The PDK used here is IHP SG13G2 with a modified .lib file: the timing, capacitance and power values were changed, while the .lef, .gds and wire RC files are unchanged. All results below are for the modified .lib, and differ from what the original PDK gives.

<file path="src/rtl/packed_slice_pkg.sv">
// Shared types for the packed slice gather block: operating mode, gather FSM
// states and the slice offset helper used by the lanes and the merge logic.
package packed_slice_pkg;

    typedef enum logic {
        MODE_IMMEDIATE = 1'b0,
        MODE_ATOMIC    = 1'b1
    } mode_e;

    typedef enum logic {
        ST_GATHER  = 1'b0,
        ST_PUBLISH = 1'b1
    } state_e;

    function automatic int slice_lsb(input int k, input int cw);
        return k * cw;
    endfunction

endpackage

</file>
<file path="src/rtl/packed_slice_gather_lane.sv">
// One producer lane: shadow slice register, pending flag and write-ready.
// Ports: valid_i/data_i (producer), gather_i/clear_i (from FSM), ready_o,
//        accept_o, pending_o, pending_nxt_o, shadow_nxt_o (to merge logic).
module slice_lane #(
    parameter int            CW        = 4,
    parameter bit            ATOMIC    = 1'b0,
    parameter logic [CW-1:0] RST_SLICE = '0
) (
    input  logic          clk_i,
    input  logic          rst_i,
    input  logic          valid_i,
    input  logic [CW-1:0] data_i,
    input  logic          gather_i,
    input  logic          clear_i,
    output logic          ready_o,
    output logic          accept_o,
    output logic          pending_o,
    output logic          pending_nxt_o,
    output logic [CW-1:0] shadow_nxt_o
);

    logic          pending_q, pending_d;
    logic [CW-1:0] shadow_q, shadow_d;

    // Ready is a function of registered state only.
    assign ready_o  = ATOMIC ? (gather_i & ~pending_q) : 1'b1;
    assign accept_o = valid_i & ready_o;

    always_comb begin
        pending_d = pending_q;
        shadow_d  = shadow_q;
        // A clear (flush or handshake) drops any same-cycle write.
        if (accept_o && !clear_i) begin
            shadow_d = data_i;
        end
        if (!ATOMIC || clear_i) begin
            pending_d = 1'b0;
        end else if (accept_o) begin
            pending_d = 1'b1;
        end
    end

    always_ff @(posedge clk_i) begin
        if (rst_i) begin
            pending_q <= 1'b0;
            shadow_q  <= RST_SLICE;
        end else begin
            pending_q <= pending_d;
            shadow_q  <= shadow_d;
        end
    end

    assign pending_o     = pending_q;
    assign pending_nxt_o = pending_d;
    assign shadow_nxt_o  = shadow_d;

endmodule

</file>
<file path="src/rtl/packed_slice_gather.sv">
// NCH lanes each own a CW-bit slice of a merged, registered output vector.
// MODE_IMMEDIATE publishes every write next cycle; MODE_ATOMIC publishes the
// whole vector once all lanes have written, with a valid/ready handshake.
// Ports: i_clk, i_rst (sync, active-high), i_valid/o_ready/i_data (lanes),
//        i_flush (abandon gather), o_valid/i_ready/o_data (consumer),
//        o_pending (per-lane written-since-publish flags).
module packed_slice_gather
    import packed_slice_pkg::*;
#(
    parameter int                  NCH       = 4,
    parameter int                  CW        = 4,
    parameter mode_e               MODE      = MODE_IMMEDIATE,
    parameter logic [NCH*CW-1:0]   RESET_VAL = '0
) (
    input  logic              i_clk,
    input  logic              i_rst,
    input  logic [NCH-1:0]    i_valid,
    output logic [NCH-1:0]    o_ready,
    input  logic [NCH*CW-1:0] i_data,
    input  logic              i_flush,
    output logic              o_valid,
    input  logic              i_ready,
    output logic [NCH*CW-1:0] o_data,
    output logic [NCH-1:0]    o_pending
);

    localparam bit ATOMIC = (MODE == MODE_ATOMIC);

    state_e            state_q;
    logic              valid_q;
    logic [NCH*CW-1:0] data_q;

    logic              gather;
    logic              clear;
    logic [NCH-1:0]    accept;
    logic [NCH-1:0]    pend_q;
    logic [NCH-1:0]    pend_nxt;
    logic [NCH*CW-1:0] merged_nxt;

    assign gather = (state_q == ST_GATHER);

    // Pending flags clear on a flush while gathering or on the handshake.
    assign clear = ATOMIC & ((gather & i_flush) | (~gather & valid_q & i_ready));

    for (genvar k = 0; k < NCH; k++) begin : g_lane
        slice_lane #(
            .CW        (CW),
            .ATOMIC    (ATOMIC),
            .RST_SLICE (RESET_VAL[slice_lsb(k, CW) +: CW])
        ) u_lane (
            .clk_i         (i_clk),
            .rst_i         (i_rst),
            .valid_i       (i_valid[k]),
            .data_i        (i_data[slice_lsb(k, CW) +: CW]),
            .gather_i      (gather),
            .clear_i       (clear),
            .ready_o       (o_ready[k]),
            .accept_o      (accept[k]),
            .pending_o     (pend_q[k]),
            .pending_nxt_o (pend_nxt[k]),
            .shadow_nxt_o  (merged_nxt[slice_lsb(k, CW) +: CW])
        );
    end

    always_ff @(posedge i_clk) begin
        if (i_rst) begin
            state_q <= ST_GATHER;
            valid_q <= 1'b0;
            data_q  <= RESET_VAL;
        end else if (!ATOMIC) begin
            // Shadows track the output, so the merge is the next o_data.
            state_q <= ST_GATHER;
            valid_q <= |accept;
            data_q  <= merged_nxt;
        end else begin
            unique case (state_q)
                ST_GATHER: begin
                    // Includes lanes completing in this very cycle.
                    if (!i_flush && (&pend_nxt)) begin
                        state_q <= ST_PUBLISH;
                        valid_q <= 1'b1;
                        data_q  <= merged_nxt;
                    end
                end
                ST_PUBLISH: begin
                    if (i_ready) begin
                        state_q <= ST_GATHER;
                        valid_q <= 1'b0;
                    end
                end
                default: begin
                    state_q <= ST_GATHER;
                    valid_q <= 1'b0;
                end
            endcase
        end
    end

    assign o_valid   = valid_q;
    assign o_data    = data_q;
    assign o_pending = pend_q;

endmodule

</file>
<file path="config.mk">
export PLATFORM = ihp-sg13g2
export DESIGN_NAME = packed_slice_gather
export DESIGN_NICKNAME = d
export VERILOG_FILES = /design/src/rtl/packed_slice_pkg.sv /design/src/rtl/packed_slice_gather_lane.sv /design/src/rtl/packed_slice_gather.sv
export SDC_FILE = /design/constraint.sdc
export NUM_CORES = 1
export LEC_CHECK = 0
export BUFFER_PORTS_ARGS = -buffer_cell sg13g2_buf_2
export CAP_MARGIN = 0
export CORE_AREA = 20 20 83 86
export CTS_BUF_LIST = sg13g2_buf_8
export DETAILED_ROUTE_END_ITERATION = 10
export DIE_AREA = 0 0 103 106
export LIB_FILES = /design/modified/sg13g2_stdcell_typ_1p20V_25C.lib
export PLACE_DENSITY = 0.73
export SETUP_SLACK_MARGIN = 0.15
export SKIP_LAST_GASP = 1
export SLEW_MARGIN = 10
export SYNTH_ARGS = -nofsm -noshare
export SYNTH_HDL_FRONTEND = slang
export SYNTH_SLANG_ARGS = --single-unit
export TNS_END_PERCENT = 30
</file>
<file path="constraint.sdc">
create_clock -name i_clk -period 0.9 [get_ports i_clk]
set_clock_uncertainty 0.2 [all_clocks]
set_input_delay 0.045 -clock i_clk [delete_from_list [all_inputs] [get_ports i_clk]]
set_output_delay 0.045 -clock i_clk [all_outputs]
set_load 0.02 [all_outputs]
</file>
<file path="ihp-sg13g2_excerpts/config.mk">
# From ihp-sg13g2/config.mk (excerpt)
# A value set with ?= is a default, which the design's own settings replace.
export DONT_USE_CELLS += \
sg13g2_lgcp_1 \
sg13g2_sighold \
sg13g2_slgcp_1 \
sg13g2_dfrbp_2
export CORE_MARGIN ?= 17.5
export PLACE_DENSITY ?= 0.65
export MIN_ROUTING_LAYER    ?= Metal2
export MAX_ROUTING_LAYER    ?= Metal5
</file>
<file path="ihp-sg13g2_excerpts/tech.lef">
# From ihp-sg13g2/lef/sg13g2_tech.lef (excerpt)
LAYER Metal2
  TYPE ROUTING ;
  DIRECTION VERTICAL ;
  PITCH 0.48 ;
  WIDTH 0.20 ;
END Metal2
LAYER Metal3
  TYPE ROUTING ;
  DIRECTION HORIZONTAL ;
  PITCH 0.42 ;
  WIDTH 0.20 ;
END Metal3
LAYER Metal4
  TYPE ROUTING ;
  DIRECTION VERTICAL ;
  PITCH 0.48 ;
  WIDTH 0.20 ;
END Metal4
LAYER Metal5
  TYPE ROUTING ;
  DIRECTION HORIZONTAL ;
  PITCH 0.42 ;
  WIDTH 0.20 ;
END Metal5
# From ihp-sg13g2/lef/sg13g2_stdcell.lef (excerpt)
SITE CoreSite
  CLASS CORE ;
  SIZE 0.48 BY 3.78 ;
END CoreSite
</file>
<file path="ihp-sg13g2_excerpts/setRC.tcl">
# From ihp-sg13g2/setRC.tcl (excerpt)
# Resistance in kohm and capacitance in pF, per um of wire. Final timing uses extracted values instead.
set_layer_rc -layer Metal2 -resistance 2.53519E-03 -capacitance 1.69121E-04
set_layer_rc -layer Metal3 -resistance 1.54329E-03 -capacitance 1.82832E-04
set_layer_rc -layer Metal4 -resistance 6.31424E-04 -capacitance 1.66454E-04
set_layer_rc -layer Metal5 -resistance 6.84051E-04 -capacitance 8.57431E-05
set_wire_rc -signal -resistance 2.07259E-03 -capacitance 1.73072E-04
set_wire_rc -clock -resistance 2.48603E-03 -capacitance 1.44812E-04
</file>
<file path="ihp-sg13g2_excerpts/modified/cells.lib">
/* modified .lib (not the original values) */
/* Excerpt of the modified library that the flow read. Cells: for some kinds of gate, the type with
   the most instances after synthesis (run 1). It also covers part of the worst setup path after
   synthesis (run 1). Delay tables are given for some arcs of that path, cut to the rows and columns
   near its slews and loads. Further tables are examples, with their first few index points only.
   Everything else is left out. */
/* /design/modified/sg13g2_stdcell_typ_1p20V_25C.lib (modified) */
library (sg13g2_stdcell_typ_1p20V_25C) {
  delay_model : table_lookup;
  capacitive_load_unit (1,pf);
  leakage_power_unit : "1pW";
  time_unit : "1ns";
  voltage_unit : "1V";
  nom_voltage : 1.2;
  power_lut_template (POWER_7x7ds1) {
    variable_1 : input_transition_time;
    variable_2 : total_output_net_capacitance;
  }
  lu_table_template (TIMING_DELAY_7x7ds1) {
    variable_1 : input_net_transition;
    variable_2 : total_output_net_capacitance;
  }
  power_lut_template (passive_POWER_7x1ds1) {
    variable_1 : input_transition_time;
  }
  cell (sg13g2_a21oi_2) {
    area : 14.5152;
    cell_leakage_power : 318.235;
    pin (Y) {
      direction : "output";
      function : "!((A1*A2)+B1)";
      timing () {
        related_pin : "A2";
        timing_sense : negative_unate;
        timing_type : combinational;
        cell_rise (TIMING_DELAY_7x7ds1) {
          index_1 ("0.0186, 0.0966, 0.174");
          index_2 ("0.001, 0.0468");
          values ( \
            "0.0943415, 0.343588", \
            "0.145315, 0.404884", \
            "0.17489, 0.456378" \
          );
        }
      }
      internal_power () {
        related_pin : "B1";
        rise_power (POWER_7x7ds1) {
          index_1 ("0.0186, 0.0966, 0.174");
          index_2 ("0.001, 0.0468");
          values ( \
            "0.00422875, 0.00520159", \
            "0.00421568, 0.0047808", \
            "0.00466211, 0.0045477" \
          );
        }
      }
    }
    pin (A1) {
      direction : "input";
      capacitance : 0.00575491;
      rise_capacitance : 0.00570053;
      fall_capacitance : 0.00580928;
    }
    pin (A2) {
      direction : "input";
      capacitance : 0.00601948;
      rise_capacitance : 0.00610965;
      fall_capacitance : 0.00592931;
    }
    pin (B1) {
      direction : "input";
      capacitance : 0.00558371;
      rise_capacitance : 0.00572383;
      fall_capacitance : 0.00544357;
    }
  }
  cell (sg13g2_buf_1) {
    area : 7.2576;
    cell_leakage_power : 162.166;
    pin (X) {
      direction : "output";
      function : "A";
      timing () {
        related_pin : "A";
        timing_sense : positive_unate;
        timing_type : combinational;
        cell_rise (TIMING_DELAY_7x7ds1) {
          index_1 ("0.0186, 0.0966");
          index_2 ("0.001, 0.0234, 0.039");
          values ( \
            "0.0924437, 0.214486, 0.295537", \
            "0.154332, 0.277564, 0.358747" \
          );
        }
      }
    }
    pin (A) {
      direction : "input";
      capacitance : 0.00242183;
      rise_capacitance : 0.00245322;
      fall_capacitance : 0.00239043;
    }
  }
  cell (sg13g2_dfrbpq_1) {
    area : 48.9888;
    cell_leakage_power : 735.143;
    pin (Q) {
      direction : "output";
      function : "IQ";
      timing () {
        related_pin : "CLK";
        timing_sense : non_unate;
        timing_type : rising_edge;
        cell_rise (TIMING_DELAY_7x7ds1) {
          index_1 ("0.0186, 0.0966");
          index_2 ("0.001, 0.0234, 0.039, 0.0648");
          values ( \
            "0.268857, 0.381076, 0.45558, 0.579196", \
            "0.333479, 0.446687, 0.52139, 0.644391" \
          );
        }
      }
    }
    pin (CLK) {
      direction : "input";
      capacitance : 0.00304665;
      rise_capacitance : 0.00326629;
      fall_capacitance : 0.0027904;
      internal_power () {
        rise_power (passive_POWER_7x1ds1) {
          index_1 ("0.0186, 0.0966, 0.174");
          values ( \
            "0.0118201, 0.0114067, 0.011435" \
          );
        }
      }
    }
    pin (D) {
      direction : "input";
      capacitance : 0.00156158;
      rise_capacitance : 0.00155048;
      fall_capacitance : 0.00157269;
    }
    pin (RESET_B) {
      direction : "input";
      capacitance : 0.00559533;
      rise_capacitance : 0.00560625;
      fall_capacitance : 0.00558622;
    }
    ff (IQ,IQN) {
      clear : "RESET_B'";
      clocked_on : "CLK";
      next_state : "D";
    }
  }
  cell (sg13g2_nand2b_1) {
    area : 9.072;
    cell_leakage_power : 165.917;
    pin (Y) {
      direction : "output";
      function : "!(!A_N*B)";
      timing () {
        related_pin : "B";
        timing_sense : negative_unate;
        timing_type : combinational;
        cell_fall (TIMING_DELAY_7x7ds1) {
          index_1 ("0.174, 0.3294");
          index_2 ("0.001, 0.0234");
          values ( \
            "0.08146, 0.214737", \
            "0.101528, 0.269752" \
          );
        }
      }
      internal_power () {
        related_pin : "B";
        rise_power (POWER_7x7ds1) {
          index_1 ("0.0186, 0.0966, 0.174");
          index_2 ("0.001, 0.0234");
          values ( \
            "0.00197597, 0.00212406", \
            "0.00183605, 0.00199648", \
            "0.00196215, 0.00193813" \
          );
        }
      }
    }
    pin (A_N) {
      direction : "input";
      capacitance : 0.00262335;
      rise_capacitance : 0.00265836;
      fall_capacitance : 0.00258834;
    }
    pin (B) {
      direction : "input";
      capacitance : 0.00353968;
      rise_capacitance : 0.00367814;
      fall_capacitance : 0.00340124;
    }
  }
  cell (sg13g2_nor4_1) {
    area : 10.8864;
    cell_leakage_power : 161.614;
    pin (Y) {
      direction : "output";
      function : "!(A+B+C+D)";
      timing () {
        related_pin : "A";
        timing_sense : negative_unate;
        timing_type : combinational;
        cell_rise (TIMING_DELAY_7x7ds1) {
          index_1 ("0.0186, 0.0966, 0.174");
          index_2 ("0.001, 0.0234");
          values ( \
            "0.147155, 0.485905", \
            "0.179274, 0.519015", \
            "0.200675, 0.543537" \
          );
        }
      }
    }
    pin (A) {
      direction : "input";
      capacitance : 0.00289715;
      rise_capacitance : 0.00286383;
      fall_capacitance : 0.00293046;
    }
    pin (B) {
      direction : "input";
      capacitance : 0.00291291;
      rise_capacitance : 0.00290405;
      fall_capacitance : 0.00292176;
    }
    pin (C) {
      direction : "input";
      capacitance : 0.00288316;
      rise_capacitance : 0.00289658;
      fall_capacitance : 0.00286973;
    }
    pin (D) {
      direction : "input";
      capacitance : 0.00274761;
      rise_capacitance : 0.00283673;
      fall_capacitance : 0.00265851;
    }
  }
  cell (sg13g2_tiehi) {
    area : 7.2576;
    cell_leakage_power : 163.746;
    pin (L_HI) {
      direction : "output";
      function : "1";
    }
  }
}
</file>
(results with the modified .lib)
### The excerpt's cells in the synthesized netlist (run 1)

Instances and area
* dfrbpq_1: count 17, area 832.8 sq um
* nand2b_1: count 16, area 145.2 sq um
* a21oi_2: count 9, area 130.6 sq um
* buf_1: count 8, area 58.1 sq um
* nor4_1: count 1, area 10.9 sq um
* tiehi: count 1, area 7.3 sq um
* other types (5): count 26, area 239.5 sq um
* total: count 78, area 1424.3 sq um

### Cell delays on the worst setup path before layout (run 1)

Ideal clock, no wire load.

* path type: flip-flop to flip-flop
* clock arrival at the launching flip-flop: 0.0000 ns

Arcs
* dfrbpq_1: pins CLK->Q, transitions rise->rise, input transition 0.0000 ns, load capacitance 0.0237 pF, arc delay 0.3668 ns
* nand2b_1: pins B->Y, transitions rise->fall, input transition 0.1793 ns, load capacitance 0.0059 pF, arc delay 0.1117 ns
* a21oi_2: pins A2->Y, transitions fall->rise, input transition 0.0713 ns, load capacitance 0.0016 pF, arc delay 0.1318 ns

* arrival: 0.6103 ns
* required time: 0.4733 ns
* setup slack: -0.1370 ns

(results with the modified .lib)
==> impl_metrics.csv, run 1 <==
group,metric,value,unit
power,p_leak,253.7,nW
min_path,timing.hold.worst.class,"in2reg",
synth,ys_types,11,
routing,routed_wire_length_per_instance,22.47,um
synth,ys_ff_latch,17,
setup_path,worstPathCellList,"buf_8",
place,place_ws,-0.1982,ns
run_status,status,"finished with violations",
floorplanning,die_h,106,um
routing,finalWirelength,3348,um
setup_path,worst_path_dominant_cell_family,"flip-flops",
grt,globalRoutemetal2Util,10.94,%
layout,layout-area-overhead-vs-synth,68.92,%
cts,cts_root_buffer,"buf_8",
floorplanning,num_io_pins,49,
routing,detailroute.wirelength.metal4,7,um
place,place_inst,141,
floorplanning,start_util,37.74,%
synth,sequential_to_total_area_share_from_yosys_stat,58.47,%
routing,route.metal3.wl,1584,um
layout,fillerInstances,197,
timing,final.setup.tns,-4.249,ns
layout,final_cell_count_no_fill,149,
routing,residual_antenna_violating_net_count_after_detailed_routing,0,
layout,layout.cell_area.non_filler,2406,um^2
flow_run,max_cap_viol_count,0,
grt,wire_length_of_the_first_global_routing_pass,5054,um
routing,detail_route.first_pass.iterations,4,
timing,fanout_violations,0,
timing,max_clock_freq,0.9228,GHz
timing,maxSlewHeadroom,93.40,%
layout,insertedDiodeCount,0,
cts,cts_setup_buffers,0,
power,power.density_cell_area,785.3,nW/um^2
synth,synth.cell_area,1424,um^2
setup_path,max_stage_delay,0.36,ns
floorplanning,floorplan.die.width,103,um
setup_path,timing.critical_path.buf_inv,1,
cts,htree_num_levels,2,
synth,synth.top_cells.by_area,"dfrbpq_1 (58%), nand2b_1 (10%), a21oi_2 (9.2%), nand2_1 (8.2%), a21oi_1 (4.5%)",
place,final_weighted_congestion_of_routability_driven_global_placement,0.5362,
power,post-layout-total-power,1.889,mW
setup_path,start_kind,"flop",
grt,global_route.peak_usage_layer,"Metal2",
place,port_buffers,38,
grt,gr-usage-metal4,0,%
place,dpl_cell_area,2023,um^2
setup_path,critical_path_arrival,0.84,ns
cts,cts.clk_slew.worst_paths,0.05,ns
place,place_hpwl,2703,um
cts,tritoncts,"built",
timing,min_period,1.084,ns
floorplanning,die_area,10920,um^2
floorplanning,core_outline_area,3774,um^2
layout,layout.cells.most_common,"buf_8",
power,peakVddDrop,6.180,mV
cts,clk_path_buf_depth,2,
floorplanning,well_taps,0,
grt,globalRoutemetal3Util,7.735,%
layout,drive_above_1_share,49.66,%
setup_path,critical_path_peak_fanout,2,
timing,timing_max_transition_violations_final,0,
timing,unrepaired_setup_endpoints_after_global_routing,"true",
routing,routed-via-count,656,
synth,synthCells,78,
timing,timing.hold.ws,-0.1293,ns
routing,routedLengthmetal2,1756,um
grt,grt_start_max_net_pins,9,
cts,worst_skew_pair.late_latency,0.29,ns
synth,area_share_of_the_leading_cell_type_in_the_synthesized_netlist,58.47,%
routing,drcViolationCount,0,
timing,final_min_period_over_clock_period,120.4,%
setup_path,timing.critical_path.required,0.65,ns
cts,numCtsBuffers,5,
synth,syn_area_per_cell,18.26,um^2
setup_path,cell_at_the_slowest_stage_of_the_critical_path,"dfrbpq_2",
synth,synth_warnings,1,
grt,gr-usage-all-layers,4.556,%
cts,clock_sinks,17,
timing,worst_pin_slew,0.1654,ns
routing,initialDrtViolationCount,18,
floorplanning,fp-row-count,16,
setup_path,timing.critical_path.to_type,"output pin",
synth,synth.largest_area_cell,"dfrbpq_1",
timing,hold_viol,16,
routing,routed_via_density,4.403,
grt,grt_antenna_before_repair,0,
layout,post-route-util,63.75,%
timing,setup_ws,-0.1836,ns
setup_path,criticalPathCategory,"reg2out",
run_status,violations,"hold timing, setup timing",
layout,mostFrequentLayoutCells,"buf_8 (27), tiehi (21), buf_2 (21)",
grt,vias_in_the_first_global_route,694,
timing,report.final.setup_viol,33,
layout,num-nets-final,172,
grt,globalRouteOverflowTotal,0,
==> final timing paths <==
kind	startpoint	slack (ns)	cells after the start	endpoint
max	o_data[4]	-0.18	1	o_data[4]
min	i_data[5]	-0.13	3	o_data[5]
max reg2reg	o_data[11]	-0.13	2	o_data[11]
min reg2reg	o_data[14]	0.35	2	o_data[14]
==> metal layers <==
layer / vias up / share of wire, %
Metal5: - / 0
Metal4: 0 / 0.21
Metal3: 2 / 47
Metal2: 277 / 52
Metal1: 377 / -
==> state kept, by name, indices dropped and copies added (netlist names) <==
signal   cells
o_valid      1
o_data      16
==> area by class of cell <==
type / count / area (um^2) / area share [%]
tie: 25 / 181.4 / 7.541
multi-input combinational: 50 / 473.6 / 19.68
timing repair buffer: 49 / 753.0 / 31.30
clock inverter: 3 / 16.33 / 0.6787
clock buffer: 5 / 117.9 / 4.902
sequential: 17 / 863.7 / 35.90
==> power breakdown <==
| part | total [mW] | switching, mW | internal [mW] |
|---|---|---|---|
| registers | 1.17 | 0.0226 | 1.15 |
| logic | 0.209 | 0.106 | 0.103 |
| clock network | 0.509 | 0.232 | 0.276 |
==> cell usage after synthesis <==
library cell / count
dfrbpq_1: 17
tiehi: 1
tielo: 1
nor2_1: 1
nor4_1: 1
buf_16: 1
nand2_1: 16
buf_1: 8
a21oi_2: 9
a21oi_1: 7
nand2b_1: 16
==> what timing repair did <==
action                                  4_1_cts  5_1_grt
resized for setup                            12        6
pin swaps                                     0        0
cloned                                        0        0
endpoints found under the hold margin        16       16
endpoints found under the setup margin       34       34
==> cells by family after synthesis <==
family	count (synthesis)	share of synthesized area, %
simple gates	34	19.62
flops	17	58.47
compound gates	16	13.63
buf+inv	9	7.261
other cells	2	1.019
(Power assumes the default switching activity.)
==> run 2, diff against run 1 <==
--- a/config.mk
+++ b/config.mk
@@ -6,13 +6,12 @@
 export NUM_CORES = 1
 export LEC_CHECK = 0
 export BUFFER_PORTS_ARGS = -buffer_cell sg13g2_buf_2
-export CAP_MARGIN = 0
 export CORE_AREA = 20 20 83 86
 export CTS_BUF_LIST = sg13g2_buf_8
 export DETAILED_ROUTE_END_ITERATION = 10
 export DIE_AREA = 0 0 103 106
 export LIB_FILES = /design/modified/sg13g2_stdcell_typ_1p20V_25C.lib
-export PLACE_DENSITY = 0.73
+export PLACE_DENSITY = 0.7
 export SETUP_SLACK_MARGIN = 0.15
 export SKIP_LAST_GASP = 1
 export SLEW_MARGIN = 10
==> constraint.sdc (replaced) <==
create_clock -name i_clk -period 1 [get_ports i_clk]
set_clock_uncertainty 0.2 [all_clocks]
set_input_delay 0.05 -clock i_clk [delete_from_list [all_inputs] [get_ports i_clk]]
set_output_delay 0.05 -clock i_clk [all_outputs]
set_load 0.02 [all_outputs]
(results with the modified .lib)
==> impl_metrics.csv, run 2 (synthesis results as in run 1) <==
group,metric,value,unit
layout,drive_above_1_share,49.01,%
cts,numCtsBuffers,5,
setup_path,worst_r2r_endpoint,"o_data[9]",
setup_path,critical_path_arrival,0.84,ns
routing,route.metal3.wl,1470,um
timing,unrepaired_setup_endpoints_after_global_routing,"true",
timing,maxSlewHeadroom,93.90,%
run_status,status,"finished with violations",
cts,tritoncts,"built",
setup_path,timing.critical_path.required,0.75,ns
routing,routed_wire_length_per_instance,21.48,um
routing,finalWirelength,3243,um
layout,layout.cells.most_common,"buf_2",
setup_path,worst_r2r_startpoint,"o_data[9]",
flow_run,max_cap_viol_count,0,
layout,insertedDiodeCount,0,
routing,detail_route.first_pass.iterations,2,
cts,cts.clk_slew.worst_paths,0.05,ns
routing,residual_antenna_violating_net_count_after_detailed_routing,0,
min_path,worst_hold_path.endpoint,"o_data[0]",
cts,cts_setup_buffers,0,
routing,routedLengthmetal2,1772,um
grt,vias_in_the_first_global_route,729,
floorplanning,floorplan.die.width,103,um
layout,largest_reg_flops,16,
grt,wire_length_of_the_first_global_routing_pass,4802,um
grt,gr-usage-metal4,0,%
timing,hold_viol,16,
floorplanning,num_io_pins,49,
routing,drcViolationCount,0,
cts,worst_skew_pair.late_latency,0.29,ns
routing,routed_via_density,4.391,
timing,max_clock_freq,0.9206,GHz
routing,initialDrtViolationCount,25,
floorplanning,die_h,106,um
floorplanning,well_taps,0,
routing,detailroute.wirelength.metal4,0,um
setup_path,worst_path_dominant_cell_family,"flip-flops",
setup_path,worstPathCellList,"buf_8",
layout,fillerInstances,207,
setup_path,max_stage_delay,0.36,ns
timing,timing_max_transition_violations_final,0,
setup_path,timing.critical_path.to_type,"output pin",
timing,final.setup.tns,-1.195,ns
setup_path,worstRegToRegCells,2,
power,p_leak,252.9,nW
grt,globalRoutemetal2Util,10.94,%
timing,min_period,1.086,ns
layout,layout-area-overhead-vs-synth,65.86,%
place,place_ws,-0.09069,ns
setup_path,criticalPathCategory,"reg2out",
grt,gr-usage-all-layers,4.393,%
routing,routed-via-count,663,
place,port_buffers,38,
power,post-layout-total-power,1.686,mW
run_status,violations,"hold timing, setup timing",
timing,final_min_period_over_clock_period,108.6,%
floorplanning,fp-row-count,16,
grt,grt_start_max_net_pins,9,
place,dpl_cell_area,2054,um^2
cts,clk_path_buf_depth,2,
floorplanning,die_area,10920,um^2
cts,clock_sinks,17,
grt,global_route.peak_usage_layer,"Metal2",
layout,num-nets-final,174,
cts,cts_root_buffer,"buf_8",
grt,grt_antenna_before_repair,0,
floorplanning,core_outline_area,3774,um^2
min_path,min_delay_path_depth,3,
timing,fanout_violations,0,
grt,globalRouteOverflowTotal,0,
timing,timing.hold.ws,-0.1294,ns
cts,htree_num_levels,2,
floorplanning,start_util,37.74,%
timing,setup_ws,-0.08622,ns
grt,globalRoutemetal3Util,7.176,%
setup_path,cell_at_the_slowest_stage_of_the_critical_path,"dfrbpq_2",
timing,report.final.setup_viol,19,
setup_path,start_kind,"flop",
layout,layout.cell_area.non_filler,2362,um^2
min_path,hold_path.startpoint,"i_data[0]",
power,peakVddDrop,4.088,mV
power,power.density_cell_area,713.7,nW/um^2
setup_path,worst-r2r-setup-slack,-0.03,ns
setup_path,critical_path_peak_fanout,2,
layout,mostFrequentLayoutCells,"buf_2 (26), buf_8 (23), tiehi (21)",
timing,worst_pin_slew,0.1528,ns
min_path,timing.hold.worst.class,"in2reg",
setup_path,timing.critical_path.buf_inv,1,
place,final_weighted_congestion_of_routability_driven_global_placement,0.5104,
place,place_hpwl,2693,um
-- run 2: cell types whose count changed in the layout (fill, tap and decap cells not counted) --
cell      delta
dfrbpq_2     -1
dfrbpq_1     +1
buf_1        +1
buf_8        -4
buf_2        +5
-- run 2: final cells by class --
type                       count  area, um^2  area share (%)
clock buffer                   5       117.9           4.992
clock inverter                 3       16.33          0.6912
multi-input combinational     50       473.6           20.05
sequential                    17       861.8           36.48
tie                           25       181.4           7.680
timing repair buffer          51       711.2           30.11
-- run 2: worst max-delay path by stage --
stage,startpoint,to,slack (ns),cells past startpoint
global placement,i_valid[2],o_data[8],-0.07,4
finish,o_data[3],o_data[3],-0.09,1
global route,o_data[5],o_data[5],-0.13,1
CTS,o_data[3],o_data[3],-0.1,1
floorplan,o_data[0],o_data[0],0.04,2
detailed placement,i_valid[2],o_data[9],-0.09,4
-- run 2: repair_timing --
item                                    4_1_cts  5_1_grt
gates resized for setup                       9        3
endpoints found under the setup margin       33       33
endpoints found under the hold margin        16       16
-- run 2: routing by layer --
metal | share of wire [%] | vias up
Metal2 | 55 | 284
Metal3 | 45 | 0
Metal5 | 0 | -
Metal1 | - | 379
Metal4 | 0 | 0
-- run 2: worst reg2reg max path: stages (launching register included) --
cell      delay (ns)
dfrbpq_2        0.36
nand2b_1        0.08
a21oi_1         0.15
-- run 2: report_power, final --
part / total [mW] / switching (mW) / internal [mW]
sequential: 1.05 / 0.0171 / 1.03
combinational: 0.182 / 0.0955 / 0.0864
clock: 0.454 / 0.205 / 0.249
-- run 2: per-stage QoR --
stage	instances	utilization (%)
6_report	151	62.60
5_1_grt	151	62.60
4_1_cts	151	61.44
3_5_place_dp	143	54.42
3_3_place_gp	143	54.42
2_1_floorplan	101	-
==> run 3, diff against run 2 <==
--- a/config.mk
+++ b/config.mk
@@ -6,16 +6,17 @@
 export NUM_CORES = 1
 export LEC_CHECK = 0
 export BUFFER_PORTS_ARGS = -buffer_cell sg13g2_buf_2
-export CORE_AREA = 20 20 83 86
+export CORE_MARGIN = 20
+export CORE_UTILIZATION = 55
 export CTS_BUF_LIST = sg13g2_buf_8
 export DETAILED_ROUTE_END_ITERATION = 10
-export DIE_AREA = 0 0 103 106
 export LIB_FILES = /design/modified/sg13g2_stdcell_typ_1p20V_25C.lib
-export PLACE_DENSITY = 0.7
+export PLACE_DENSITY = 0.85
 export SETUP_SLACK_MARGIN = 0.15
 export SKIP_LAST_GASP = 1
 export SLEW_MARGIN = 10
 export SYNTH_ARGS = -nofsm -noshare
 export SYNTH_HDL_FRONTEND = slang
+export SYNTH_HIERARCHICAL = 1
 export SYNTH_SLANG_ARGS = --single-unit
 export TNS_END_PERCENT = 30
==> constraint.sdc (replaced) <==
create_clock -name i_clk -period 1 [get_ports i_clk]
set_clock_uncertainty 0.2 [all_clocks]
set_input_delay 0.1 -clock i_clk [delete_from_list [all_inputs] [get_ports i_clk]]
set_output_delay 0.1 -clock i_clk [all_outputs]
set_load 0.02 [all_outputs]
(results with the modified .lib)
==> impl_metrics.csv, run 3 <==
group,metric,value,unit
routing,route.metal3.wl,1999,um
grt,grt_start_max_net_pins,9,
routing,routedLengthmetal2,3294,um
layout,layout-area-overhead-vs-synth,36.80,%
power,post-layout-total-power,3.161,mW
setup_path,cell_at_the_slowest_stage_of_the_critical_path,"dfrbpq_1",
routing,routed_via_density,4.703,
run_status,violations,"hold timing, setup timing",
setup_path,timing.critical_path.required,0.70,ns
cts,clk_path_buf_depth,2,
layout,num-nets-final,255,
cts,cts.clk_slew.worst_paths,0.06,ns
floorplanning,start_util,60.39,%
grt,grt_antenna_before_repair,0,
timing,unrepaired_setup_endpoints_after_global_routing,"true",
place,dpl_cell_area,3593,um^2
place,place_hpwl,3842,um
setup_path,max_stage_delay,0.36,ns
setup_path,criticalPathCategory,"reg2out",
layout,drive_above_1_share,36.02,%
setup_path,timing.critical_path.to_type,"output pin",
routing,initialDrtViolationCount,56,
setup_path,timing.critical_path.buf_inv,1,
cts,cts_hold_buf,0,
routing,detailroute.wirelength.metal4,68,um
floorplanning,num_io_pins,49,
synth,synthCells,146,
power,power.density_cell_area,760.8,nW/um^2
setup_path,worst_path_dominant_cell_family,"flip-flops",
timing,min_period,1.217,ns
power,power.net_switching,0.5622,mW
floorplanning,floorplan.die.width,114.3,um
routing,drcViolationCount,0,
layout,post-route-util,82.61,%
flow_run,max_cap_viol_count,0,
layout,fillerInstances,183,
setup_path,worstRegToRegCells,2,
synth,synth.cell_area,3037,um^2
power,internal_power,2.599,mW
synth,syn_area_per_cell,20.80,um^2
power,power_frac_clock,26.8,%
routing,residual_antenna_violating_net_count_after_detailed_routing,0,
grt,vias_in_the_first_global_route,1225,
min_path,min_delay_path_depth,4,
timing,fanout_violations,0,
place,final_weighted_congestion_of_routability_driven_global_placement,0.5320,
timing,final_min_period_over_clock_period,121.7,%
power,pwr-share-comb,9.5,%
timing,worst_pin_slew,0.3658,ns
timing,timing_max_transition_violations_final,0,
floorplanning,fp-row-count,18,
cts,worst_skew_pair.late_latency,0.35,ns
setup_path,critical_path_arrival,0.92,ns
grt,globalRouteOverflowTotal,0,
timing,max_clock_freq,0.8214,GHz
setup_path,worst_r2r_endpoint,"g_lane[3].u_lane/shadow_q[1]",
floorplanning,well_taps,0,
layout,insertedDiodeCount,0,
timing,hold_viol,1,
routing,detail_route.first_pass.iterations,4,
cts,tritoncts,"built",
floorplanning,core_outline_area,5030,um^2
cts,numCtsBuffers,9,
setup_path,worstPathCellList,"buf_8",
cts,htree_num_levels,3,
floorplanning,die_area,13070,um^2
timing,timing.hold.ws,-0.008096,ns
layout,layout.cells.most_common,"tiehi",
timing,report.final.setup_viol,49,
timing,maxSlewHeadroom,85.41,%
floorplanning,die_h,114.3,um
cts,clock_sinks,33,
routing,routed-via-count,1110,
min_path,hold_path.startpoint,"i_valid[0]",
setup_path,start_kind,"flop",
min_path,worst_hold_path.endpoint,"o_valid",
power,swShare,17.79,%
setup_path,worst_r2r_startpoint,"g_lane[3].u_lane/shadow_q[1]",
synth,synth_warnings,7,
routing,routed_wire_length_per_instance,22.72,um
power,peakVddDrop,3.164,mV
setup_path,worst-r2r-setup-slack,-0.18,ns
layout,mostFrequentLayoutCells,"tiehi (37), nor2b_1 (33), mux2_1 (32)",
timing,setup_ws,-0.2174,ns
power,p_leak,186.6,nW
place,port_buffers,38,
grt,gr-usage-all-layers,5.877,%
min_path,timing.hold.worst.class,"in2reg",
layout,layout.cell_area.non_filler,4155,um^2
setup_path,critical_path_peak_fanout,1,
routing,finalWirelength,5363,um
run_status,status,"finished with violations",
power,part_of_the_power_in_registers,63.6,%
cts,cts_root_buffer,"buf_8",
grt,wire_length_of_the_first_global_routing_pass,7912,um
-- run 3: metal layers --
layer	GRT usage, %	up-vias	share of wire (%)
Metal5	0	-	0
Metal4	0	0	1.3
Metal3	8.177	7	37
Metal2	16.37	492	61
Metal1	-	611	-
-- run 3: how the worst max path moves through the flow --
stage	from	to	slack, ns	cells after the start
global placement	i_valid[1]	o_data[5]	-0.52	4
global route	o_data[2]	o_data[2]	-0.28	1
floorplan	i_valid[2]	o_data[10]	-0.26	4
CTS	o_valid	o_valid	-0.19	1
finish	o_data[2]	o_data[2]	-0.22	1
detailed placement	i_valid[3]	o_data[12]	-0.56	4
-- run 3: final cells by class --
| class | instances | area (um^2) | area share [%] |
|---|---|---|---|
| tie cells | 45 | 326.6 | 7.860 |
| repair buffers | 56 | 796.5 | 19.17 |
| flip-flops and latches | 33 | 1642 | 39.52 |
| clock buffers | 9 | 212.3 | 5.109 |
| clock inverters | 7 | 38.10 | 0.9170 |
| multi-input cells | 86 | 1139 | 27.42 |
-- run 3: through the flow --
stage               TNS [ns]  std cells  hold WS, ns  setup WS (ns)
floorplan             -6.447        181     -0.01519        -0.2571
CTS                   -7.648        236     0.008856        -0.1889
detailed placement    -15.66        220       0.3431        -0.5564
finish                -7.541        236    -0.008096        -0.2174
global route          -9.498        236     0.006392        -0.2771
global placement      -14.72        220       0.3463        -0.5154
-- run 3: power groups by stage --
stage	logic (mW)	clock network, mW	registers, mW
after floorplan	0.173	0	2.04
after global placement	0.251	0	2.02
after detailed placement	0.258	0	2.03
after CTS	0.272	0.861	2.00
after global routing	0.326	0.925	2.01
final	0.301	0.849	2.01
-- run 3: timing repair --
action	in CTS	in global routing
endpoints found under the setup margin	49	50
resized for setup	12	24
hold endpoints to repair	0	1
setup buffers	0	0
